==> config.mk <==
export PLATFORM = ihp-sg13g2
export DESIGN_NAME = nco_hop_ctrl
export DESIGN_NICKNAME = d
export VERILOG_FILES = /design/src/rtl/nco_ctrl_pkg.sv /design/src/rtl/nco_hop_table.sv /design/src/rtl/nco_hop_ctrl.sv
export SDC_FILE = /design/constraint.sdc
export NUM_CORES = 1
export LEC_CHECK = 0
export BUFFER_PORTS_ARGS = -buffer_cell sg13g2_buf_2
export CAP_MARGIN = 40
export CORE_MARGIN = 24
export CORE_UTILIZATION = 35
export CTS_BUF_LIST = sg13g2_buf_8
export DETAILED_ROUTE_END_ITERATION = 8
export GPL_ROUTABILITY_DRIVEN = 0
export GPL_TIMING_DRIVEN = 0
export PLACE_DENSITY_LB_ADDON = 0.25
export RECOVER_POWER = 25
export SYNTH_ARGS = -nofsm -noshare
export SYNTH_HDL_FRONTEND = slang
export SYNTH_SLANG_ARGS = --single-unit
==> constraint.sdc <==
create_clock -name clk -period 1.8 [get_ports clk]
set_clock_uncertainty 0.05 [all_clocks]
set_input_delay 0 -clock clk [delete_from_list [all_inputs] [get_ports clk]]
set_output_delay 0 -clock clk [all_outputs]
set_load 0.02 [all_outputs]
==> src/rtl/nco_ctrl_pkg.sv <==
// Shared types and default widths for the frequency-hopping NCO controller.
// The optional NCO_PHASE_RST_EN build macro is consumed by nco_hop_ctrl.
package nco_ctrl_pkg;

    localparam int FCW_W   = 32;
    localparam int DWELL_W = 16;

    typedef enum logic [1:0] {
        S_IDLE  = 2'd0,
        S_LOAD  = 2'd1,
        S_DWELL = 2'd2
    } state_t;

endpackage

==> src/rtl/nco_hop_table.sv <==
// Hop table: one synchronous write port, one asynchronous read port of {fcw, dwell}.
// Contents are deliberately not reset so a controller reset keeps the programmed plan.
module nco_hop_table #(
    parameter int  NUM_HOPS = 8,
    parameter int  FCW_W    = 32,
    parameter int  DWELL_W  = 16,
    localparam int IDX_W    = (NUM_HOPS > 1) ? $clog2(NUM_HOPS) : 1,
    localparam int ENT_W    = FCW_W + DWELL_W
) (
    input  logic               clk,
    input  logic               we,
    input  logic [IDX_W-1:0]   waddr,
    input  logic [FCW_W-1:0]   wfcw,
    input  logic [DWELL_W-1:0] wdwell,
    input  logic [IDX_W-1:0]   raddr,
    output logic [FCW_W-1:0]   rfcw,
    output logic [DWELL_W-1:0] rdwell
);

    logic [ENT_W-1:0] entry_vec [NUM_HOPS];
    logic [ENT_W-1:0] rd_entry;

    generate
        for (genvar gi = 0; gi < NUM_HOPS; gi++) begin : g_entry
            logic [ENT_W-1:0] entry_reg;

            // Addresses beyond the table depth match no entry and are dropped.
            always_ff @(posedge clk) begin
                if (we && (waddr == IDX_W'(gi))) begin
                    entry_reg <= {wfcw, wdwell};
                end
            end

            assign entry_vec[gi] = entry_reg;
        end
    endgenerate

    always_comb begin
        rd_entry = '0;
        if (int'(raddr) < NUM_HOPS) begin
            rd_entry = entry_vec[raddr];
        end
    end

    assign rfcw   = rd_entry[ENT_W-1:DWELL_W];
    assign rdwell = rd_entry[DWELL_W-1:0];

endmodule

==> src/rtl/nco_hop_ctrl.sv <==
// Frequency-hop sequencer: walks the hop table, handing each FCW to the NCO and dwelling.
// Define NCO_PHASE_RST_EN to pulse nco_phase_rst on every accepted load.
module nco_hop_ctrl #(
    parameter int  NUM_HOPS = 8,
    parameter int  FCW_W    = nco_ctrl_pkg::FCW_W,
    parameter int  DWELL_W  = nco_ctrl_pkg::DWELL_W,
    localparam int IDX_W    = (NUM_HOPS > 1) ? $clog2(NUM_HOPS) : 1
) (
    input  logic               clk,
    input  logic               rst,
    input  logic               start,
    input  logic               stop,
    input  logic               loop_en,
    input  logic [IDX_W-1:0]   num_hops_m1,
    input  logic               cfg_we,
    input  logic [IDX_W-1:0]   cfg_addr,
    input  logic [FCW_W-1:0]   cfg_fcw,
    input  logic [DWELL_W-1:0] cfg_dwell,
    output logic [FCW_W-1:0]   nco_fcw,
    output logic               nco_load,
    input  logic               nco_ack,
    output logic               nco_en,
    output logic               nco_phase_rst,
    output logic               busy,
    output logic [IDX_W-1:0]   hop_idx,
    output logic               done
);

    import nco_ctrl_pkg::*;

    localparam logic [IDX_W-1:0] LAST_MAX = IDX_W'(NUM_HOPS - 1);

    state_t             state_reg, state_next;
    logic [IDX_W-1:0]   hop_idx_reg, hop_idx_next;
    logic [IDX_W-1:0]   last_reg, last_next;
    logic [DWELL_W-1:0] dwell_reg, dwell_next;
    logic               nco_en_reg, nco_en_next;
    logic               done_reg, done_next;

    logic [FCW_W-1:0]   tbl_fcw;
    logic [DWELL_W-1:0] tbl_dwell;
    logic               accept;

    nco_hop_table #(
        .NUM_HOPS (NUM_HOPS),
        .FCW_W    (FCW_W),
        .DWELL_W  (DWELL_W)
    ) u_table (
        .clk    (clk),
        .we     (cfg_we && !busy),
        .waddr  (cfg_addr),
        .wfcw   (cfg_fcw),
        .wdwell (cfg_dwell),
        .raddr  (hop_idx_reg),
        .rfcw   (tbl_fcw),
        .rdwell (tbl_dwell)
    );

    // An abort in the same cycle means the NCO never really took the word.
    assign accept = (state_reg == S_LOAD) && nco_ack && !stop && !rst;

    always_comb begin
        state_next   = state_reg;
        hop_idx_next = hop_idx_reg;
        last_next    = last_reg;
        dwell_next   = dwell_reg;
        nco_en_next  = nco_en_reg;
        done_next    = 1'b0;

        if (stop) begin
            state_next  = S_IDLE;
            nco_en_next = 1'b0;
            dwell_next  = '0;
        end else begin
            case (state_reg)
                S_IDLE: begin
                    if (start) begin
                        state_next   = S_LOAD;
                        hop_idx_next = '0;
                        last_next    = (num_hops_m1 > LAST_MAX) ? LAST_MAX : num_hops_m1;
                    end
                end
                S_LOAD: begin
                    if (nco_ack) begin
                        state_next  = S_DWELL;
                        nco_en_next = 1'b1;
                        dwell_next  = (tbl_dwell == '0) ? DWELL_W'(1) : tbl_dwell;
                    end
                end
                S_DWELL: begin
                    if (dwell_reg <= DWELL_W'(1)) begin
                        dwell_next = '0;
                        if (hop_idx_reg < last_reg) begin
                            state_next   = S_LOAD;
                            hop_idx_next = hop_idx_reg + 1'b1;
                        end else if (loop_en) begin
                            state_next   = S_LOAD;
                            hop_idx_next = '0;
                        end else begin
                            state_next  = S_IDLE;
                            nco_en_next = 1'b0;
                            done_next   = 1'b1;
                        end
                    end else begin
                        dwell_next = dwell_reg - 1'b1;
                    end
                end
                default: begin
                    state_next  = S_IDLE;
                    nco_en_next = 1'b0;
                end
            endcase
        end
    end

    always_ff @(posedge clk) begin
        if (rst) begin
            state_reg   <= S_IDLE;
            hop_idx_reg <= '0;
            last_reg    <= '0;
            dwell_reg   <= '0;
            nco_en_reg  <= 1'b0;
            done_reg    <= 1'b0;
        end else begin
            state_reg   <= state_next;
            hop_idx_reg <= hop_idx_next;
            last_reg    <= last_next;
            dwell_reg   <= dwell_next;
            nco_en_reg  <= nco_en_next;
            done_reg    <= done_next;
        end
    end

    // The table is write-locked while busy, so its read data is stable for the whole hop.
    assign busy     = (state_reg != S_IDLE);
    assign nco_load = (state_reg == S_LOAD);
    assign nco_fcw  = busy ? tbl_fcw : '0;
    assign nco_en   = nco_en_reg;
    assign hop_idx  = hop_idx_reg;
    assign done     = done_reg;

`ifdef NCO_PHASE_RST_EN
    assign nco_phase_rst = accept;
`else
    assign nco_phase_rst = 1'b0;
`endif

endmodule

==> results_dict.tcl, run 1 <==
set metrics [dict create \
    switching_share 0.172 \
    num_vias 12466 \
    tightest_slew_ns 0.355 \
    synthCells 1420 \
    numClockSinks 410 \
    cp_common_cell "buf_16" \
    cp-start-kind "flop" \
    port_buffers 48 \
    ys_warn_count 1 \
    p_switching_mw 4.02 \
    path_cells "buf_16, buf_4, inv_8, buf_16, buf_8, a221oi_1, o21ai_1, nor4_1, dlygate4sd3_1" \
    io_pins 101 \
    cts-root-buf "buf_8" \
    synth_seq_cells 410 \
    rsz0062_at_grt "yes" \
    r2r_slack_ns 0.08 \
    power_density_nw_per_um2 523 \
    cts_inserted_buffers 61 \
    synth.distinct_cells 35 \
    grt_overflow_total 0 \
    maxSlewHeadroom 0.858 \
    power_mw 23.4 \
    layout-drive-gt1-share 0.146 \
    h-tree-depth 3 \
    largest_reg_flops 384 \
    grtUsageTotal 0.0726 \
    cp_max_fo 8 \
    die_h_um 368 \
    core_area_um2 102000 \
    viasPerCell 5.88 \
    critPathRequiredTime_ns 1.96 \
    cp-end-kind "flop" \
    fin_setup_tns_ns 0 \
    die_area_um2 136000 \
    fmax_mhz 581 \
    regArea_um2 20100 \
    fillers 5747 \
    maxCapViolCount 0 \
    status "complete, no violations" \
    clk_latency_ns 0.34 \
    worst_path_max_delay_cell "dlygate4sd3_1" \
    r2r-start "hop_idx[2]" \
    holdWs_ns 0.143 \
    clock_path_buffers 3 \
    p_int_mw 19.4 \
    syn_area_um2 35900 \
    start_util 0.354 \
    final_util 0.441 \
    drc 0 \
    antenna_found_initial 0 \
    grt_pass1_vias 13879 \
    yosysSeqAreaShare 0.559 \
    syn_to_final_growth_pct 24.6 \
    hold_violations 0 \
    dp_hpwl_mm 57.4 \
    seqPwrFrac 0.671 \
    clk_pin_slew_ns 0.04 \
    r2r_cells 9 \
    final_nets 2176 \
    maxSlewViolCount 0 \
    setup_viol 0 \
    whs_path_depth 6 \
    fin_crit_sh 0.957 \
    clkPwrFrac 0.213 \
    fin_crit_ns 1.72 \
    worstPathArrival_ns 1.88 \
    p_leak_nw 3910 \
    crit_type "reg -> reg" \
    drt_pre_antenna_iters 4 \
    tap_cells 0 \
    wire_per_inst_um 35.8 \
    grt_max_degree 9 \
    drt-initial-drc-count 443 \
    min_to "u_table.g_entry[5].entry_reg[22]" \
    drtAntennaViolNets 0 \
    num_rows 84 \
    slowest_delay_ns 0.42 \
    cp_top_family "buffers and inverters" \
    die_w_um 368 \
    rr_endpoint "done" \
    multi_input_area_um2 14100 \
    crit_buf_inv 6 \
    hold_start "cfg_addr[0]" \
    routed_wirelength_mm 75.8 \
    cts_tree "built" \
    p_comb_frac 0.116 \
    hp-class "in -> reg" \
    antenna_cells 0 \
    drv_fanout 0 \
    worst_slack_ns 0.0776 \
    vdd_ir_drop_max_v 0.00667 \
    synth.avg_cell_area_um2 25.3 \
    post-place-ws_ns -1.26 \
    grt_pass1_wl_mm 112 \
]
==> per-stage QoR <==
step	cell area, um^2	cells
floorplan	38900	1829
global placement	39400	1877
detailed placement	40000	1962
CTS	44500	2107
global route	44800	2120
finish	44800	2120
==> cells by family after synthesis <==
| logic type | after synthesis | synth area share |
|---|---|---|
| AO/OA/AOI/OAI | 99 | 0.0264 |
| buffers and inverters | 178 | 0.0539 |
| flip-flops | 410 | 0.559 |
| multiplexers | 512 | 0.309 |
| other | 2 | 0.000404 |
| AND/OR/NAND/NOR | 219 | 0.0516 |
==> timing repair <==
item                                   CTS  global route
setup endpoints to repair              211           219
pin swaps                               13            17
setup buffers                           17            16
hold buffers                            61             0
endpoints found under the hold margin  401             0
gates resized for setup                250            51
==> layout by cell type (no fill, tap or decap), drive strengths merged <==
cell type,instances
a21o,1
or3,3
o21ai,27
nand3b,2
nand2b,13
a221oi,5
a21oi,54
or4,1
dlygate4sd3,61
nor4,13
tielo,1
nor2b,6
nor2,35
and2,6
mux2,421
nor3,34
nand4,4
mux4,91
tiehi,410
inv,17
dfrbpq,410
a22oi,12
buf,391
nand3,9
or2,10
nand2,82
and3,1
==> worst max-delay path by stage <==
stage / cells past startpoint / slack [ns] / startpoint / endpoint
floorplan: 8 / 0.31 / hop_idx[0] / dwell_reg[0]
global placement: 8 / -0.1 / hop_idx[0] / dwell_reg[0]
detailed placement: 14 / -1.26 / hop_idx[1] / nco_fcw[0]
CTS: 13 / -0.001 / hop_idx[1] / nco_fcw[11]
global route: 9 / -0.03 / hop_idx[2] / done
finish: 9 / 0.08 / hop_idx[2] / done
==> worst reg2reg max path, delay by kind of cell, from the launching register on <==
| family | cells | stage delay (ns) |
|---|---|---|
| and+or+nand+nor | 1 | 0.19 |
| DFF | 1 | 0.21 |
| AOI/OAI and AO/OA | 2 | 0.34 |
| buffers and inverters | 6 | 0.82 |
==> synthesized netlist by cell type <==
cell	number	area share
nor4_1	12	0.0036
a21o_1	1	0.00035
buf_1	77	0.016
buf_8	18	0.012
nor2_1	35	0.0071
inv_1	11	0.0017
buf_4	30	0.012
and2_1	6	0.0015
nand3b_1	2	0.00071
dfrbpq_1	410	0.56
a21oi_1	54	0.014
mux4_1	91	0.096
nor4_2	1	0.00061
tielo	1	0.00020
o21ai_1	27	0.0068
a221oi_1	5	0.0020
nor2b_1	6	0.0015
or3_1	3	0.0011
buf_16	2	0.0025
mux2_1	421	0.21
and3_1	1	0.00035
or2_1	10	0.0025
a22oi_1	12	0.0036
nand4_1	4	0.0012
nor3_2	1	0.00045
buf_2	37	0.0093
inv_8	1	0.00050
inv_2	2	0.00040
nand3_1	9	0.0023
nand2_1	81	0.016
tiehi	1	0.00020
nand2_2	1	0.00030
nor3_1	33	0.0083
nand2b_1	13	0.0033
or4_1	1	0.00040
==> area by class of cell <==
class | instances | area share
sequential | 410 | 0.448
multi-input combinational | 830 | 0.315
timing repair buffer | 226 | 0.0813
tie | 411 | 0.0666
buffer | 161 | 0.0516
clock buffer | 65 | 0.0342
inverter | 14 | 0.00207
clock inverter | 3 | 0.000486
==> power groups by stage <==
stage / clock [mW] / sequential (mW) / combinational [mW]
floorplan: 0 / 15.5 / 2.10
global placement: 0 / 15.7 / 2.44
detailed placement: 0 / 15.8 / 2.52
CTS: 5.04 / 15.7 / 2.69
global route: 5.35 / 15.9 / 2.97
finish: 4.99 / 15.7 / 2.72
==> layer usage <==
layer,vias up,wire [um],global-route usage,part of all wire
Metal1,6540,-,-,-
Metal2,5781,39100,0.167,0.52
Metal3,145,35800,0.127,0.47
Metal4,0,853,0.000432,0.011
Metal5,-,0,0,0
(Power assumes the default switching activity.)
==> inputs of run 2 (changes only) <==
- MAX_ROUTING_LAYER: unset -> Metal4
==> run 2 against run 1 <==
Against the previous run: setup slack worse by 0.0021 ns; sequential share of layout area unchanged; non-clock buffer count unchanged; routed wire length about the same; clock power about the same; register-to-register slack about the same; via count down 0.27%; clock-buffer cell count unchanged; combinational power about the same; critical endpoint is now dwell_reg[0]; largest power group unchanged.
==> results_dict.tcl, run 2 (synthesis results as in run 1) <==
set metrics [dict create \
    die_area_um2 136000 \
    power_density_nw_per_um2 522 \
    viasPerCell 5.86 \
    hp-class "in -> reg" \
    setup_viol 0 \
    drt-initial-drc-count 473 \
    hold_violations 0 \
    grtUsageTotal 0.100 \
    grt_pass1_wl_mm 112 \
    grt_overflow_total 0 \
    fin_crit_sh 0.958 \
    largest_reg_flops 384 \
    final_nets 2176 \
    drc 0 \
    cp-start-kind "flop" \
    clk_pin_slew_ns 0.03 \
    syn_to_final_growth_pct 24.6 \
    num_rows 84 \
    drv_fanout 0 \
    cp_max_fo 4 \
    rsz0062_at_grt "yes" \
    cts-root-buf "buf_8" \
    io_pins 101 \
    r2r_cells 8 \
    antenna_cells 0 \
    h-tree-depth 3 \
    antenna_found_initial 0 \
    clock_path_buffers 3 \
    holdWs_ns 0.148 \
    mostFrequentLayoutCell "mux2_1" \
    post-place-ws_ns -1.26 \
    cts_inserted_buffers 61 \
    die_h_um 368 \
    numClockSinks 410 \
    maxSlewViolCount 0 \
    layout-drive-gt1-share 0.146 \
    p_leak_nw 3910 \
    fin_crit_ns 1.72 \
    status "complete, no violations" \
    fmax_mhz 580 \
    final_cell_mix "mux2_1 (418), tiehi (410), dfrbpq_1 (407)" \
    worst_slack_ns 0.0755 \
    crit_type "reg -> reg" \
    tap_cells 0 \
    clk_latency_ns 0.33 \
    cts_tree "built" \
    post_layout_nonfiller_instances 2120 \
    num_vias 12432 \
    die_w_um 368 \
    core_area_um2 102000 \
    critPathRequiredTime_ns 1.93 \
    vdd_ir_drop_max_v 0.00667 \
    dp_hpwl_mm 57.4 \
    grt_pass1_vias 13989 \
    port_buffers 48 \
    dr_wl_metal4_um 880 \
    whs_path_depth 6 \
    drt_pre_antenna_iters 4 \
    drtAntennaViolNets 0 \
    start_util 0.354 \
    maxCapViolCount 0 \
    final_util 0.441 \
    cp-end-kind "flop" \
    metal2_length_mm 39.0 \
    grt_max_degree 9 \
    placedCellCount 1962 \
    routed_wirelength_mm 75.8 \
    highest_layer "Metal4" \
    maxSlewHeadroom 0.861 \
    tightest_slew_ns 0.349 \
    dr_wl_metal3_mm 35.9 \
    worstPathArrival_ns 1.85 \
    wire_per_inst_um 35.7 \
]
run 2: what timing repair did:
| item | 4_1_cts | 5_1_grt |
|---|---|---|
| pin swaps | 13 | 17 |
| hold endpoints to repair | 401 | 0 |
| endpoints found under the setup margin | 211 | 219 |
| setup buffers | 17 | 16 |
| resized for setup | 250 | 51 |
| cloned | 0 | 0 |
| hold buffers | 61 | 0 |
run 2: layout make-up:
class                      instances  area [um^2]
buffer                           161         2310
clock buffer                      65         1530
clock inverter                     3         21.8
fill                            5747        56900
inverter                          14         92.5
multi-input combinational        830        14100
sequential                       410        20100
tie                              411         2980
timing repair buffer             226         3640
run 2: power by group:
| group | switching, mW | internal [mW] | total (mW) |
|---|---|---|---|
| Clock | 2.31 | 2.66 | 4.98 |
| Combinational | 0.951 | 1.76 | 2.71 |
| Sequential | 0.742 | 15.0 | 15.7 |
run 2: through the flow:
stage,power [mW],area [um^2],setup TNS [ns]
floorplan,17.6,38900,0
global placement,18.2,39400,-0.107
detailed placement,18.3,40000,-90.02
CTS,23.4,44500,-0.00188
global route,24.2,44800,-0.267
finish,23.4,44800,0
run 2: critical path: stages, from the launching register on:
cell and delay, ns:
dfrbpq_2 0.26, buf_8 0.11, buf_4 0.11, mux4_1 0.23, mux2_2 0.17, nor2_2 0.11
nand4_1 0.13, or4_1 0.26, a221oi_1 0.16
run 2: final timing paths:
path              slack [ns]          start                               end
setup / recovery        0.08     hop_idx[0]                      dwell_reg[0]
hold / removal          0.15    cfg_addr[0]  u_table.g_entry[5].entry_reg[22]
setup reg to reg        0.08     hop_idx[0]                      dwell_reg[0]
hold reg to reg         0.26  dwell_reg[15]                     dwell_reg[15]
run 2: layer usage:
| layer | GRT usage | vias up |
|---|---|---|
| Metal5 | - | - |
| Metal1 | - | 6542 |
| Metal3 | 0.127 | 124 |
| Metal2 | 0.166 | 5766 |
| Metal4 | 0.000432 | 0 |
==> inputs of run 3 (changes only) <==
- SETUP_SLACK_MARGIN: unset -> 0.15
==> run 3 against run 2 <==
Against the previous run: the run now ends with negative setup slack unresolved; first-iteration DRC count is 9.5% lower; sequential share of layout area fell by 1.1 points; via count is 0.26% higher; critical endpoint unchanged; highest routed layer unchanged.
==> results_dict.tcl, run 3 (synthesis results as in run 1) <==
set metrics [dict create \
    multi_input_area_um2 14400 \
    clock_path_buffers 3 \
    status "complete, but fails checks" \
    viasPerCell 5.85 \
    hp-class "in -> reg" \
    h-tree-depth 3 \
    worstPathArrival_ns 1.94 \
    start_util 0.354 \
    critPathRequiredTime_ns 1.92 \
    port_buffers 48 \
    setup_viol 1 \
    cts-root-buf "buf_8" \
    tap_cells 0 \
    seqPwrFrac 0.668 \
    grt_pass1_vias 14127 \
    die_h_um 368 \
    layout-drive-gt1-share 0.178 \
    drt-initial-drc-count 428 \
    clk_pin_slew_ns 0.04 \
    cp-end-kind "flop" \
    cts_inserted_buffers 61 \
    antenna_cells 0 \
    cp_max_fo 8 \
    largest_reg_flops 384 \
    place_area_um2 40000 \
    die_area_um2 136000 \
    p_int_mw 19.4 \
    fillers 5678 \
    drtAntennaViolNets 0 \
    grt_overflow_total 0 \
    cp-start-kind "flop" \
    p_switching_mw 4.06 \
    final_cell_mix "mux2_1 (417), tiehi (410), dfrbpq_1 (407)" \
    maxSlewHeadroom 0.844 \
    routed_wirelength_mm 76.4 \
    power_density_nw_per_um2 512 \
    mostFrequentLayoutCell "mux2_1" \
    wire_per_inst_um 35.8 \
    numClockSinks 410 \
    regArea_um2 20100 \
    final_nets 2186 \
    hold_violations 0 \
    tightest_slew_ns 0.391 \
    fin_setup_tns_ns -0.0179 \
    core_area_um2 102000 \
    grt_pass1_wl_mm 113 \
    switching_share 0.173 \
    fin_crit_ns 1.82 \
    final_util 0.452 \
    crit_type "reg -> reg" \
    post-route-cell-area_um2 45900 \
    maxCapViolCount 0 \
    maxSlewViolCount 0 \
    drt_pre_antenna_iters 4 \
    fmax_mhz 550 \
    grt_max_degree 9 \
    syn_to_final_growth_pct 27.7 \
    fin_crit_sh 1.01 \
    failed_checks "negative setup slack" \
    rsz0062_at_grt "yes" \
    clkPwrFrac 0.212 \
    num_rows 84 \
    drc 0 \
    p_leak_nw 3870 \
    dp_hpwl_mm 57.4 \
    grtUsageTotal 0.101 \
    num_vias 12464 \
    p_comb_frac 0.120 \
    drv_fanout 0 \
    worst_slack_ns -0.0179 \
    vdd_ir_drop_max_v 0.00791 \
    clk_latency_ns 0.33 \
    io_pins 101 \
    die_w_um 368 \
    antenna_found_initial 0 \
    cts_tree "built" \
]
==> run 3: changes by cell type in the layout (fill, tap and decap cells not counted), sizes merged <==
| cell | previous run | this run |
|---|---|---|
| dlygate4sd2 | 0 | 1 |
| dlygate4sd3 | 61 | 59 |
| buf | 391 | 402 |
==> run 3: layout make-up <==
type,instances,area share
multi-input combinational,830,0.313
buffer,164,0.0535
tie,411,0.0650
sequential,410,0.438
clock buffer,65,0.0334
inverter,14,0.00198
timing repair buffer,233,0.0947
clock inverter,3,0.000474
==> run 3: path summary, 6_finish.rpt <==
path                  from                                to  slack, ns  depth (start not counted)
max             hop_idx[1]                      dwell_reg[0]      -0.02                         12
min                 cfg_we  u_table.g_entry[6].entry_reg[23]       0.17                          6
max reg2reg     hop_idx[1]                      dwell_reg[0]      -0.02                         12
min reg2reg  dwell_reg[13]                     dwell_reg[13]       0.26                          2
==> run 3: metal layers <==
layer	global-route usage	vias up	routed length, um
Metal1	-	6567	-
Metal2	0.168	5786	39700
Metal3	0.127	111	35800
Metal4	0	0	828
Metal5	-	-	0
==> run 3: worst max-delay path, cell delays in order (launching register included) <==
cell and delay (ns):
dfrbpq_2 0.19, buf_8 0.08, buf_16 0.07, buf_1 0.08
buf_8 0.08, buf_8 0.08, buf_16 0.08, nor3_1 0.19
nor3_1 0.09, a221oi_1 0.12, nand4_1 0.13, or4_1 0.26
a221oi_1 0.17
==> run 3: metrics by stage <==
stage               std cells  power [mW]  setup WS, ns  hold WS, ns
finish                   2130        23.5       -0.0179        0.168
global route             2130        24.3        -0.115        0.127
CTS                      2117        23.5       -0.0418       0.0898
detailed placement       1962        18.3         -1.26        0.166
global placement         1877        18.2       -0.0957        0.163
floorplan                1829        17.6         0.311       0.0734
==> run 3: power by group through the flow <==
stage                     logic, mW  clock network [mW]  registers [mW]
after global routing           3.07                5.35            15.9
after global placement         2.44                   0            15.7
final                          2.81                4.99            15.7
after floorplan                2.10                   0            15.5
after detailed placement       2.52                   0            15.8
after CTS                      2.79                5.04            15.7
==> run 3: timing repair <==
action	CTS	global route
endpoints found under the setup margin	319	211
gates resized for setup	370	58
cloned	0	0
hold endpoints to repair	401	0
hold buffers	60	0
setup buffers	27	14
pin swaps	47	40
